### config.mk
export PLATFORM = asap7
export DESIGN_NAME = flag_stack_flat
export DESIGN_NICKNAME = d
export VERILOG_FILES = /design/src/rtl/flag_stack_if.sv /design/src/rtl/flag_stack.sv /design/src/flat_wrapper.sv
export SDC_FILE = /design/constraint.sdc
export NUM_CORES = 1
export LEC_CHECK = 0
export ABC_AREA = 1
export ABC_CLOCK_PERIOD_IN_PS = 460
export BUFFER_PORTS_ARGS = -buffer_cell BUFx2_ASAP7_75t_R
export CORE_UTILIZATION = 36
export CORNER = BC
export DETAILED_ROUTE_END_ITERATION = 7
export PLACE_DENSITY = 0.54
export SLEW_MARGIN = 20
export SYNTH_ARGS = -nofsm -noshare
export SYNTH_HDL_FRONTEND = slang
export SYNTH_SLANG_ARGS = --single-unit
### constraint.sdc
# times in ps, capacitances in fF
create_clock -name clk -period 460 [get_ports clk]
set_input_delay 46 -clock clk [delete_from_list [all_inputs] [get_ports clk]]
set_output_delay 46 -clock clk [all_outputs]
set_load 2 [all_outputs]
### src/rtl/flag_stack_if.sv
// flag_stack bus: ALU flag update, stack control,
// and the registered flag/stack status returned to the sequencer.
interface flag_stack_if #(
   parameter int FLAG_W = 4,
   parameter int DEPTH  = 4,
   parameter int CNT_W  = $clog2(DEPTH + 1)
);
   logic [FLAG_W-1:0] flags_in;
   logic [FLAG_W-1:0] write_mask;
   logic              write_enable;
   logic              push;
   logic              pop;
   logic              err_clear;

   logic [FLAG_W-1:0] flags_out;
   logic              carry_out;
   logic              zero_out;
   logic [CNT_W-1:0]  count;
   logic              full;
   logic              empty;
   logic              overflow_err;
   logic              underflow_err;

   modport master (
      output flags_in,
      output write_mask,
      output write_enable,
      output push,
      output pop,
      output err_clear,
      input  flags_out,
      input  carry_out,
      input  zero_out,
      input  count,
      input  full,
      input  empty,
      input  overflow_err,
      input  underflow_err
   );

   modport slave (
      input  flags_in,
      input  write_mask,
      input  write_enable,
      input  push,
      input  pop,
      input  err_clear,
      output flags_out,
      output carry_out,
      output zero_out,
      output count,
      output full,
      output empty,
      output overflow_err,
      output underflow_err
   );
endinterface

### src/rtl/flag_stack.sv
// Status flag register with masked update and a LIFO
// save/restore stack for subroutine calls and interrupts.
module flag_stack #(
   parameter int FLAG_W = 4,
   parameter int DEPTH  = 4,
   parameter int CNT_W  = $clog2(DEPTH + 1)
) (
   input logic         clk,
   input logic         bReset,
   flag_stack_if.slave bus
);

   localparam int IDX_W = (DEPTH > 1) ? $clog2(DEPTH) : 1;

   logic [FLAG_W-1:0] flags_q;
   logic [FLAG_W-1:0] flags_d;
   logic [CNT_W-1:0]  cnt_q;
   logic [CNT_W-1:0]  cnt_d;
   logic              ovf_q;
   logic              ovf_d;
   logic              unf_q;
   logic              unf_d;

   logic [FLAG_W-1:0] stack [DEPTH];

   logic              is_full;
   logic              is_empty;
   logic              do_push;
   logic              do_pop;
   logic              push_ok;
   logic              pop_ok;
   logic [IDX_W-1:0]  wr_idx;
   logic [IDX_W-1:0]  rd_idx;
   logic [FLAG_W-1:0] masked;

   assign is_full  = (cnt_q == CNT_W'(DEPTH));
   assign is_empty = (cnt_q == '0);

   // push together with pop cancels out as a save-then-restore
   assign do_push = bus.push & ~bus.pop;
   assign do_pop  = bus.pop & ~bus.push;
   assign push_ok = do_push & ~is_full;
   assign pop_ok  = do_pop & ~is_empty;

   assign wr_idx = IDX_W'(cnt_q);
   assign rd_idx = IDX_W'(cnt_q - CNT_W'(1));

   assign masked = (bus.flags_in & bus.write_mask)
                 | (flags_q & ~bus.write_mask);

   always_comb begin
      flags_d = flags_q;
      cnt_d   = cnt_q;
      if (pop_ok) begin
         flags_d = stack[rd_idx];
         cnt_d   = cnt_q - CNT_W'(1);
      end else begin
         if (bus.write_enable) begin
            flags_d = masked;
         end
         if (push_ok) begin
            cnt_d = cnt_q + CNT_W'(1);
         end
      end
   end

   // a new error in the clearing cycle keeps the bit set
   always_comb begin
      ovf_d = ovf_q & ~bus.err_clear;
      unf_d = unf_q & ~bus.err_clear;
      if (do_push && is_full) begin
         ovf_d = 1'b1;
      end
      if (do_pop && is_empty) begin
         unf_d = 1'b1;
      end
   end

   always_ff @(posedge clk) begin
      if (bReset) begin
         flags_q <= '0;
         cnt_q   <= '0;
         ovf_q   <= 1'b0;
         unf_q   <= 1'b0;
      end else begin
         flags_q <= flags_d;
         cnt_q   <= cnt_d;
         ovf_q   <= ovf_d;
         unf_q   <= unf_d;
      end
   end

   always_ff @(posedge clk) begin
      if (!bReset && push_ok) begin
         stack[wr_idx] <= flags_q;
      end
   end

   assign bus.flags_out     = flags_q;
   assign bus.carry_out     = flags_q[0];
   assign bus.zero_out      = flags_q[1];
   assign bus.count         = cnt_q;
   assign bus.full          = is_full;
   assign bus.empty         = is_empty;
   assign bus.overflow_err  = ovf_q;
   assign bus.underflow_err = unf_q;

endmodule

### src/flat_wrapper.sv
// flat-port wrapper written by rule: the top's interface ports become plain ports
module flag_stack_flat 
#(
   parameter int FLAG_W = 4,
   parameter int DEPTH  = 4,
   parameter int CNT_W  = $clog2(DEPTH + 1)
)
  (clk, bReset, bus_flags_in, bus_write_mask, bus_write_enable, bus_push, bus_pop, bus_err_clear, bus_flags_out, bus_carry_out, bus_zero_out, bus_count, bus_full, bus_empty, bus_overflow_err, bus_underflow_err);
  flag_stack_if #(.FLAG_W(FLAG_W), .DEPTH(DEPTH), .CNT_W(CNT_W)) bus_i ();
  input logic clk;
  input logic bReset;
  input wire logic [$bits(bus_i.flags_in)-1:0] bus_flags_in;
  input wire logic [$bits(bus_i.write_mask)-1:0] bus_write_mask;
  input wire logic [$bits(bus_i.write_enable)-1:0] bus_write_enable;
  input wire logic [$bits(bus_i.push)-1:0] bus_push;
  input wire logic [$bits(bus_i.pop)-1:0] bus_pop;
  input wire logic [$bits(bus_i.err_clear)-1:0] bus_err_clear;
  output wire logic [$bits(bus_i.flags_out)-1:0] bus_flags_out;
  output wire logic [$bits(bus_i.carry_out)-1:0] bus_carry_out;
  output wire logic [$bits(bus_i.zero_out)-1:0] bus_zero_out;
  output wire logic [$bits(bus_i.count)-1:0] bus_count;
  output wire logic [$bits(bus_i.full)-1:0] bus_full;
  output wire logic [$bits(bus_i.empty)-1:0] bus_empty;
  output wire logic [$bits(bus_i.overflow_err)-1:0] bus_overflow_err;
  output wire logic [$bits(bus_i.underflow_err)-1:0] bus_underflow_err;
  assign bus_i.flags_in = bus_flags_in;
  assign bus_i.write_mask = bus_write_mask;
  assign bus_i.write_enable = bus_write_enable;
  assign bus_i.push = bus_push;
  assign bus_i.pop = bus_pop;
  assign bus_i.err_clear = bus_err_clear;
  assign bus_flags_out = bus_i.flags_out;
  assign bus_carry_out = bus_i.carry_out;
  assign bus_zero_out = bus_i.zero_out;
  assign bus_count = bus_i.count;
  assign bus_full = bus_i.full;
  assign bus_empty = bus_i.empty;
  assign bus_overflow_err = bus_i.overflow_err;
  assign bus_underflow_err = bus_i.underflow_err;
  flag_stack #(.FLAG_W(FLAG_W), .DEPTH(DEPTH), .CNT_W(CNT_W)) u_core (.clk(clk), .bReset(bReset), .bus(bus_i));
endmodule
; Yosys cells after proc, flatten, opt, wreduce, memory -nomap -nowiden
; Memories as Yosys holds them, arrays and structs flattened.
; Cells that the tools add are included.
[totals]
reg_bits = 9
mem_bits_rw = 16
input_bits = 14
output_inout_bits = 13
wordCells = 38
mem_count = 1
[classes]
add_sub_neg = 2
eq_ne = 1
n_mux = 8
bitwise = 15
n_reduce_logical = 7
[memory_table]
columns = name, words, width, read_ports, rd_ports_with_merged_regs, wr, line
row1 = u_core.stack, 4, 4, 1, 0, 1, flag_stack.sv:24  ; logic [FLAG_W-1:0] stack [DEPTH];
[ops]
columns = op, count
row1 = AND 4 bit, 2
row2 = 2-to-1 mux 4 bit, 2
row3 = AND 1 bit, 6
row4 = 2-to-1 mux 3 bit, 2
row5 = NOT 1 bit, 5
row6 = 2-to-1 mux 1 bit, 4
row7 = NOT 4 bit, 1
row8 = bitwise OR 4 bit, 1
row9 = nonzero test 2 bit, 2
row10 = "adder 3 x 1 -> 3 bit, second input constant", 1
row11 = "equality test 3 bit, second input constant", 1
row12 = logical AND 1 bit, 3
row13 = zero test 3 bit, 1
row14 = "subtractor 3 x 1 -> 3 bit, second input constant", 1
row15 = zero test 1 bit, 1

; Longest topological paths before layout
; Gate-level depths: netlist of the first run.
[logic_depth]
ltp_word = 6
mapped_depth = 7

; Worst setup path before layout of the first run
; OpenSTA, ideal clock, no wires.
[synth_path]
path_kind = register -> register
start = register u_core.cnt_q[0] (netlist: u_core.bus.count[0])
end = memory u_core.stack[2][3]
setup_ps = 15.3
t_arrival_ps = 154.2
required_time_ps = 444.7
slack_ps = 290.5
stages_incl_launch_ff = 8
n_path_buf = 2
period_less_slack_ps = 169.5
cell_sequence = DFFHQNx1 BUFx6f NAND2x2 OAI21x1 NOR2x2 BUFx6f AO21x1 NAND2x2
[synth_between]
elab_chain_len = 6
[synth_lines]
columns = element, line
row1 = from (decl), flag_stack.sv:17  ; logic [CNT_W-1:0] cnt_q;
row2 = from (signal assigned), flag_stack.sv:87  ; cnt_q <= cnt_d;
row3 = equality test 3 bit, flag_stack.sv:36  ; assign is_full = (cnt_q == CNT_W'(DEPTH));
row4 = NOT 1 bit, flag_stack.sv:42  ; assign push_ok = do_push & ~is_full;
row5 = AND 1 bit, flag_stack.sv:42
row6 = logical AND 1 bit, flag_stack.sv:94  ; if (!bReset && push_ok) begin
row7 = 2-to-1 mux 1 bit, flag_stack.sv:94
row8 = 2-to-1 mux 1 bit (not written as such), flag_stack.sv:95  ; stack[wr_idx] <= flags_q;
row9 = to (decl), flag_stack.sv:24
; Several ways; a longest one is shown, not always the timed one.

; Worst setup path in the final report of the first run
[layout_path]
start = register u_core.cnt_q[0] (netlist: u_core.bus.count[0])
end = output bus_full
[layout_between]
elab_chain_len = 1
[layout_lines]
columns = element, line
row1 = equality test 3 bit, flag_stack.sv:36
row2 = to (decl), flat_wrapper.sv:22  ; output wire logic [$bits(bus_i.full)-1:0] bus_full;
; Every way passes these cells.

==> results of run 1 <==
per-layer routing:
metal | track usage, % | up-vias | share of wire [%]
M7 | 0 | - | 0
M6 | 0 | 0 | 0
M5 | 1.561 | 0 | 3.6
M4 | 1.540 | 15 | 5.3
M3 | 9.178 | 42 | 46
M2 | 11.40 | 740 | 44
M1 | - | 591 | -
per-stage QoR:
step           instance area [um^2]  hold slack (ps)
2_1_floorplan                 22.16            35.36
3_3_place_gp                  24.82            36.21
3_5_place_dp                  24.82            36.41
4_1_cts                       25.27            17.77
5_1_grt                       25.27            17.66
6_report                      25.27            19.15
registers in the layout, indices dropped and copies added (netlist names):
name                      flops
u_core.bus.count              3
u_core.bus.flags_out          4
u_core.bus.overflow_err       1
u_core.bus.underflow_err      1
u_core.stack                 16
path summary, 6_finish.rpt:
kind,cells past startpoint,startpoint,slack (ps),endpoint
hold reg to reg,1,u_core.stack[0][3]$_DFFE_PP_,38,u_core.stack[0][3]$_DFFE_PP_
setup reg to reg,6,u_core.bus.count[0]$_SDFFE_PP0P_,237,u_core.stack[2][0]$_DFFE_PP_
setup / recovery,3,u_core.bus.count[0]$_SDFFE_PP0P_,235,bus_full
hold / removal,2,bReset,19,u_core.bus.count[0]$_SDFFE_PP0P_
critical path, delay by kind of cell, from the launching register on:
family	cells	cell delay, ps
flip-flops	1	63
buffers and inverters	1	21
AND/OR/NAND/NOR	2	56
cell families (layout without fill, tap and decap cells):
family                    after synthesis  after routing  synth area share [%]
and+or+nand+nor                        78             78                 38.36
AOI/OAI and AO/OA                      40             40                 20.46
buffers and inverters                  26             48                 7.566
DFF                                    25             25                 32.89
xor gates and xnor gates                1              1                0.7237
cell type report:
class | instances | area, um^2
inverter | 18 | 0.8019
fill | 326 | 33.52
clock buffer | 4 | 0.4520
tap | 56 | 1.633
sequential | 25 | 7.290
timing repair buffer | 26 | 1.895
multi-input combinational | 119 | 13.19
placed cells by master (no fill, tap or decap), types with 4 or more instances in the layout:
cell	count
NAND2x1	31
BUFx2	29
DFFHQNx1	25
INVx1	17
NOR2x1	16
OAI21x1	15
NAND3x1	12
AO21x1	10
OAI22x1	6
NAND2x2	5
NOR2x2	5
AND2x2	5
AOI21x1	4
power by group:
| group | internal, uW | total [uW] | switching [uW] |
|---|---|---|---|
| combinational | 32.6 | 79.2 | 46.5 |
| clock | 23.8 | 49.2 | 25.4 |
| sequential | 114 | 131 | 16.2 |
==> metrics.txt, run 1 <==
status completed; Bufs on Longest Clock Path 2; Max IR drop VDD 0.001911 V; initial core utilization 37.70%; antenna fix cells 0; Setup crit start kind flip-flop; CTS root buf BUFx2; Mapped Area 22.16 um^2; CTS Sinks 25; Worst EP required 414 ps; Syn Area/Cell 0.1304 um^2; all-layer global routing usage 4.863%; CP max FO 8; final core occ 42.98%; Max Freq 4453 MHz; DRT iter0 DRCs 14; top post-synthesis cells by count 31 x NAND2x1, 25 x DFFHQNx1, 17 x INVx1; power per cell area 10250 nW/um^2; #FFs+latches synth 25; H-tree levels 1; max_cap viols 0; ranking of synthesized cells by area DFFHQNx1 33%, NAND2x1 12%, NAND3x1 8.7%; Synth area leader DFFHQNx1; worst path cell trace NAND2x2 > NOR2x1 > BUFx2; routed wl M3 165 um; largest net degree at the start of global routing 23; CP peak stage delay 63 ps; Worst EP arrival 179 ps; grt total ovfl 0; NumNets Final 207; yosys warns 1; Final WS setup 235.4 ps; Max transition margin 72.69%; period utilization 48.82%; Non-Filler Instances 248; CTS tree done; crit path capture type primary output; chip width 9.846 um; Synth top area share 32.89%; IO Pins 27; pre-CTS setup slack 241.6 ps; HPWL after DPL 296.9 um; Row Count 28; DRT antenna net count 0; Port Buf Inserts 26; Core Area 58.79 um^2; total power 258.9 uW; M2 WL 158 um; Max Transition Viols Final 0; placed insts 244; RePlAce Congestion 0.5211; count leader, synth NAND2x1; worst slew pin tran 87.39 ps; share of cells above drive strength 1 26.56%; Setup Buffers After CTS 0; M4 Wirelength 19 um; DR WL/cell 1.440 um; hold buffer count at CTS 0; leakage power 0.01448 uW; syn nets 184; WL final 357 um; CTS-repair resized insts 0; first-pass GRT wire length 617 um; Final Hold Viols 0; Layout Skew 2.793 ps; Setup TNS 0 ps; endpoints failing setup 0; CTS buffer count 3; Clock transition at path regs 31 ps; CP max stage cell DFFHQNx1; CP Class reg -> out; DR DRC count 0; synth-to-layout area growth 14.01%; commonest register cell after synthesis DFFHQNx1; DR vias 1388; RSZ-0062 raised after global routing false; vias per inst 5.597; total die area 96.94 um^2; FFs w/ async S/R, synth 0%; Detailed Routing Iterations Pass 1 4; Worst-Skew Late Latency 37 ps; die height 9.846 um; Worst Hold Class in -> reg; post-synthesis sequential area ratio 32.89%; crit path time final 224.6 ps; post-synth cell types 21; vias in the first global route 1349; cells after synthesis 170
(Power assumes the default switching activity.)
==> run 2: changes to the inputs <==
- ABC_CLOCK_PERIOD_IN_PS: 460 -> 190
- PLACE_DENSITY: 0.54 -> 0.55
- clock period: 460 -> 190 ps (I/O delays scaled with it)
==> metrics.txt, run 2 (synthesis results as in run 1) <==
status completed; vias per inst 5.611 (+0.25%); initial core utilization 37.70% (unchanged); HPWL after DPL 325.8 um (+9.7%); total power 608.9 uW (+140%); IO Pins 27 (unchanged); Worst EP arrival 160 ps (-19 ps); DRT antenna net count 0 (unchanged); Reg area 7.290 um^2 (unchanged); grt total ovfl 0 (unchanged); R2R Setup Slk 19 ps (-218 ps); total die area 96.94 um^2 (unchanged); RSZ-0062 raised after global routing false; DRT iter0 DRCs 25 (+11); Worst-Skew Late Latency 37 ps (about the same); max_cap viols 0 (unchanged); WL final 389 um (+9.0%); Layout Skew 2.964 ps (+0.1713 ps); share of cells above drive strength 1 29.85% (+3.3 points); endpoints failing setup 0 (unchanged); CTS Sinks 25 (unchanged); CTS root buf BUFx2; CP max stage cell DFFHQNx1; Worst Hold Class in -> reg; Max Freq 5587 MHz; Multi-input gate area 13.19 um^2 (unchanged); largest net degree at the start of global routing 14 (-39%); all-layer global routing usage 5.279% (+0.42 points); die height 9.846 um (unchanged); placed insts 252 (+3.3%); fillers 315 (-3.4%); leakage power 0.01511 uW (+4.4%); Worst EP required 171 ps (-243 ps); Port Buf Inserts 26 (unchanged); worst slew pin tran 65.23 ps (-22.17 ps); antenna fix cells 0 (unchanged); Max Transition Viols Final 0 (unchanged); Detailed Routing Iterations Pass 1 2 (-2); Non-Filler Instances 257 (+3.6%); DR DRC count 0 (unchanged); Largest Register u_core.stack; Setup Buffers After CTS 0 (unchanged); Max IR drop VDD 0.004506 V (+140%); H-tree levels 1 (unchanged); synth-to-layout area growth 17.04%; RePlAce Congestion 0.5324 (+2.2%); chip width 9.846 um (unchanged); period utilization 94.20%; Max transition margin 79.62% (+6.9 points); crit path capture type primary output; hold buffer count at CTS 1 (+1); Row Count 28 (unchanged); Setup TNS 0 ps (unchanged); Setup crit start kind flip-flop; DR vias 1442 (+3.9%); Largest register FFs 16 (unchanged); CTS-repair resized insts 0 (unchanged); placed cell area 25.57 um^2 (+3.1%); CP Class reg -> out; commonest cells after routing, fill and taps aside 31 x NAND2x1, 31 x BUFx2, 25 x DFFHQNx1; Final Hold Viols 0 (unchanged); final core occ 44.12% (+1.1 points); Design Area, Final 25.94 um^2 (+2.7%); crit path time final 179.0 ps; Bufs on Longest Clock Path 2 (unchanged); CP peak stage delay 48 ps (-15 ps); Core Area 58.79 um^2 (unchanged); power per cell area 23480 nW/um^2 (+130%); CTS tree done; NumNets Final 216 (+4.3%); DR WL/cell 1.514 um (+5.1%); CTS buffer count 3 (unchanged); first-pass GRT wire length 665 um (+7.8%); worst path cell trace NAND2x2 > BUFx3 > NOR2x1 > BUFx2; Clock transition at path regs 31 ps (about the same); vias in the first global route 1416 (+5.0%); CP max FO 7 (-1)
## run 2: cell count changes in the layout (fill, tap and decap cells not counted)
| cell | previous run | this run |
|---|---|---|
| BUFx12 | 1 | 0 |
| BUFx3 | 0 | 7 |
| BUFx2 | 29 | 31 |
| BUFx6f | 0 | 1 |
## run 2: where the power goes
part / internal [uW] / leakage [uW] / switching [uW]
clock network: 28.4 / 0.000174 / 61.6
logic: 86.8 / 0.0110 / 120
registers: 277 / 0.00395 / 35.7
## run 2: through the flow
step,setup WS (ps),hold WS (ps)
floorplan,20.53,15.34
global placement,21.61,33.88
detailed placement,20.24,34.40
CTS,10.45,3.238
global route,5.102,3.603
finish,11.03,3.516
## run 2: worst paths after layout
path,end,startpoint,cells after the start
max,bus_full,u_core.bus.count[0]$_SDFFE_PP0P_,4
min,u_core.bus.count[0]$_SDFFE_PP0P_,bReset,3
max reg2reg,u_core.stack[0][2]$_DFFE_PP_,u_core.bus.count[0]$_SDFFE_PP0P_,5
min reg2reg,u_core.stack[0][3]$_DFFE_PP_,u_core.stack[0][3]$_DFFE_PP_,1
## run 2: layer usage
metal	routed length (um)	up-vias	global-route usage, %
M2	165	773	12.14
M4	18	15	1.290
M6	0	0	0
M3	188	45	10.23
M1	-	609	-
M7	0	-	0
M5	16	0	1.995
## run 2: area by class of cell
type                            instances  share of cell area (%)
Clock buffer                            4                   1.124
Inverter                               18                   3.092
Multi-Input combinational cell        119                   50.87
Sequential cell                        25                   28.11
Tap cell                               56                   6.296
Timing Repair Buffer                   35                   10.51
## run 2: critical path: cells and delay by family (launching register included)
family        cells  cell delay (ps)
simple gates      2               30
buf+inv           2               43
flops             1               48
==> run 3: changes to the inputs <==
- RECOVER_POWER: not set -> 50
==> metrics.txt, run 3 (synthesis results as in run 1) <==
H-tree levels 1 (unchanged); placed insts 252 (unchanged); Core Area 58.79 um^2 (unchanged); period utilization 94.05% (-0.15 points); CTS buffer count 3 (unchanged); HPWL after DPL 325.8 um (unchanged); NumNets Final 216 (unchanged); power per cell area 23460 nW/um^2 (about the same); Max transition margin 79.64% (about the same); CTS-repair resized insts 0 (unchanged); fillers 316 (+0.32%); M2 Track Usage GR 12.14% (unchanged); most common cell after layout, fill and taps aside BUFx2; crit path time final 178.7 ps (-0.2765 ps); Largest Register u_core.stack; placed cell area 25.57 um^2 (unchanged); largest net degree at the start of global routing 14 (unchanged); DRT iter0 DRCs 27 (+8.0%); CTS tree done; CP Class reg -> out; Non-Filler Instances 257 (unchanged); Worst EP required 171 ps (about the same); Final WS setup 11.30 ps (+0.2765 ps); grt total ovfl 0 (unchanged); commonest cells after routing, fill and taps aside 33 x BUFx2, 31 x NAND2x1, 25 x DFFHQNx1; Setup TNS 0 ps (unchanged); Max Freq 5596 MHz (+0.15%); WL final 386 um (-0.77%); Reg area 7.290 um^2 (unchanged); initial core utilization 37.70% (unchanged); DR WL/cell 1.502 um (-0.77%); share of cells above drive strength 1 29.35% (-0.50 points); Largest register FFs 16 (unchanged); chip width 9.846 um (unchanged); max_cap viols 0 (unchanged); Final Hold Viols 0 (unchanged); Top Family by Delay on Critical Path flip-flops; total die area 96.94 um^2 (unchanged); die height 9.846 um (unchanged); DR DRC count 0 (unchanged); Design Area, Final 25.89 um^2 (-0.17%); worst hold start bReset; worst path cell trace NAND2x2 > BUFx3 > NOR2x1 > BUFx2; worst slew pin tran 65.16 ps (-0.06566 ps); IO Pins 27 (unchanged); CTS Sinks 25 (unchanged); Worst EP arrival 160 ps (about the same); CP max stage cell DFFHQNx1; Port Buf Inserts 26 (unchanged); vias in the first global route 1416 (unchanged); M4 Wirelength 18 um (unchanged); status completed; crit path from u_core.bus.count[0]$_SDFFE_PP0P_; pre-CTS setup slack 20.24 ps (unchanged); endpoints failing setup 0 (unchanged); Clock transition at path regs 31 ps (about the same); CTS root buf BUFx2; Max Transition Viols Final 0 (unchanged); Max IR drop VDD 0.004496 V (-0.23%); CP Buf/Inv Count 2 (unchanged); Row Count 28 (unchanged); all-layer global routing usage 5.279% (unchanged); Multi-input gate area 13.19 um^2 (unchanged); GRT Max-Usage Layer M2; leakage power 0.01502 uW (-0.59%); DRT antenna net count 0 (unchanged); Layout Skew 2.824 ps (-0.1403 ps); synth-to-layout area growth 16.84%; RSZ-0062 raised after global routing false; Bufs on Longest Clock Path 2 (unchanged); FF-to-FF Start u_core.bus.count[1]$_SDFFE_PP0P_; R2R Setup Slk 16 ps (-3 ps); crit path capture type primary output; routed wl M3 185 um (-1.6%); first-pass GRT wire length 665 um (unchanged); RePlAce Congestion 0.5324 (unchanged); Worst Hold Class in -> reg; M2 WL 166 um (+0.61%); CP max FO 7 (unchanged); Worst-Skew Late Latency 37 ps (about the same); vias per inst 5.584 (-0.49%); CP peak stage delay 48 ps (about the same); GR Util M4 1.290% (unchanged); DR vias 1435 (-0.49%); Setup crit start kind flip-flop; Detailed Routing Iterations Pass 1 2 (unchanged); grt M3 use 10.23% (unchanged); antenna fix cells 0 (unchanged)
run 3: changes by cell type in the layout (fill, tap and decap cells not counted):
| cell | change |
|---|---|
| INVx2 | -1 |
| INVx1 | +1 |
| BUFx2 | +2 |
| BUFx3 | -2 |
run 3: cell type report:
type | instances | share of cell area, %
clock buffers | 4 | 1.126
inverters | 18 | 3.041
multi-input cells | 119 | 50.96
flip-flops and latches | 25 | 28.15
well taps | 56 | 6.306
repair buffers | 35 | 10.42
run 3: what timing repair did:
| action | 4_1_cts | 5_1_grt |
|---|---|---|
| hold buffers | 1 | 0 |
| setup endpoints to repair | 0 | 0 |
| endpoints found under the hold margin | 1 | 0 |
| setup buffers | 0 | 0 |
run 3: worst reg2reg max path, stage by stage, from the launching register on:
cell      delay (ps)
DFFHQNx1          49
BUFx2             23
AND2x2            20
AND4x1            47
NAND2x1           16
OAI21x1            7
run 3: through the flow:
stage,power (uW),utilization (%),hold WS (ps)
global route,627.0,44.05,3.603
detailed placement,528.5,43.50,34.40
finish,607.4,44.05,3.548
floorplan,492.6,-,15.34
CTS,612.3,44.12,3.238
global placement,525.3,43.50,33.88
run 3: worst paths after layout:
check	endpoint	depth (start not counted)
worst max-delay path	bus_full	4
worst max register to register	u_core.stack[0][2]$_DFFE_PP_	5
worst min register to register	u_core.stack[0][3]$_DFFE_PP_	1
worst min-delay path	u_core.bus.count[0]$_SDFFE_PP0P_	3
run 3: routing by layer:
layer  vias to the layer above  part of all wire, %
M1                         609                    -
M2                         768                   43
M3                          43                   48
M4                          15                  4.7
M5                           0                  4.1
M6                           0                    0
M7                           -                    0
run 3: report_power, final:
part | switching, uW | internal (uW)
clock network | 60.9 | 28.4
registers | 35.7 | 277
logic | 119 | 86.3
total | 216 | 392
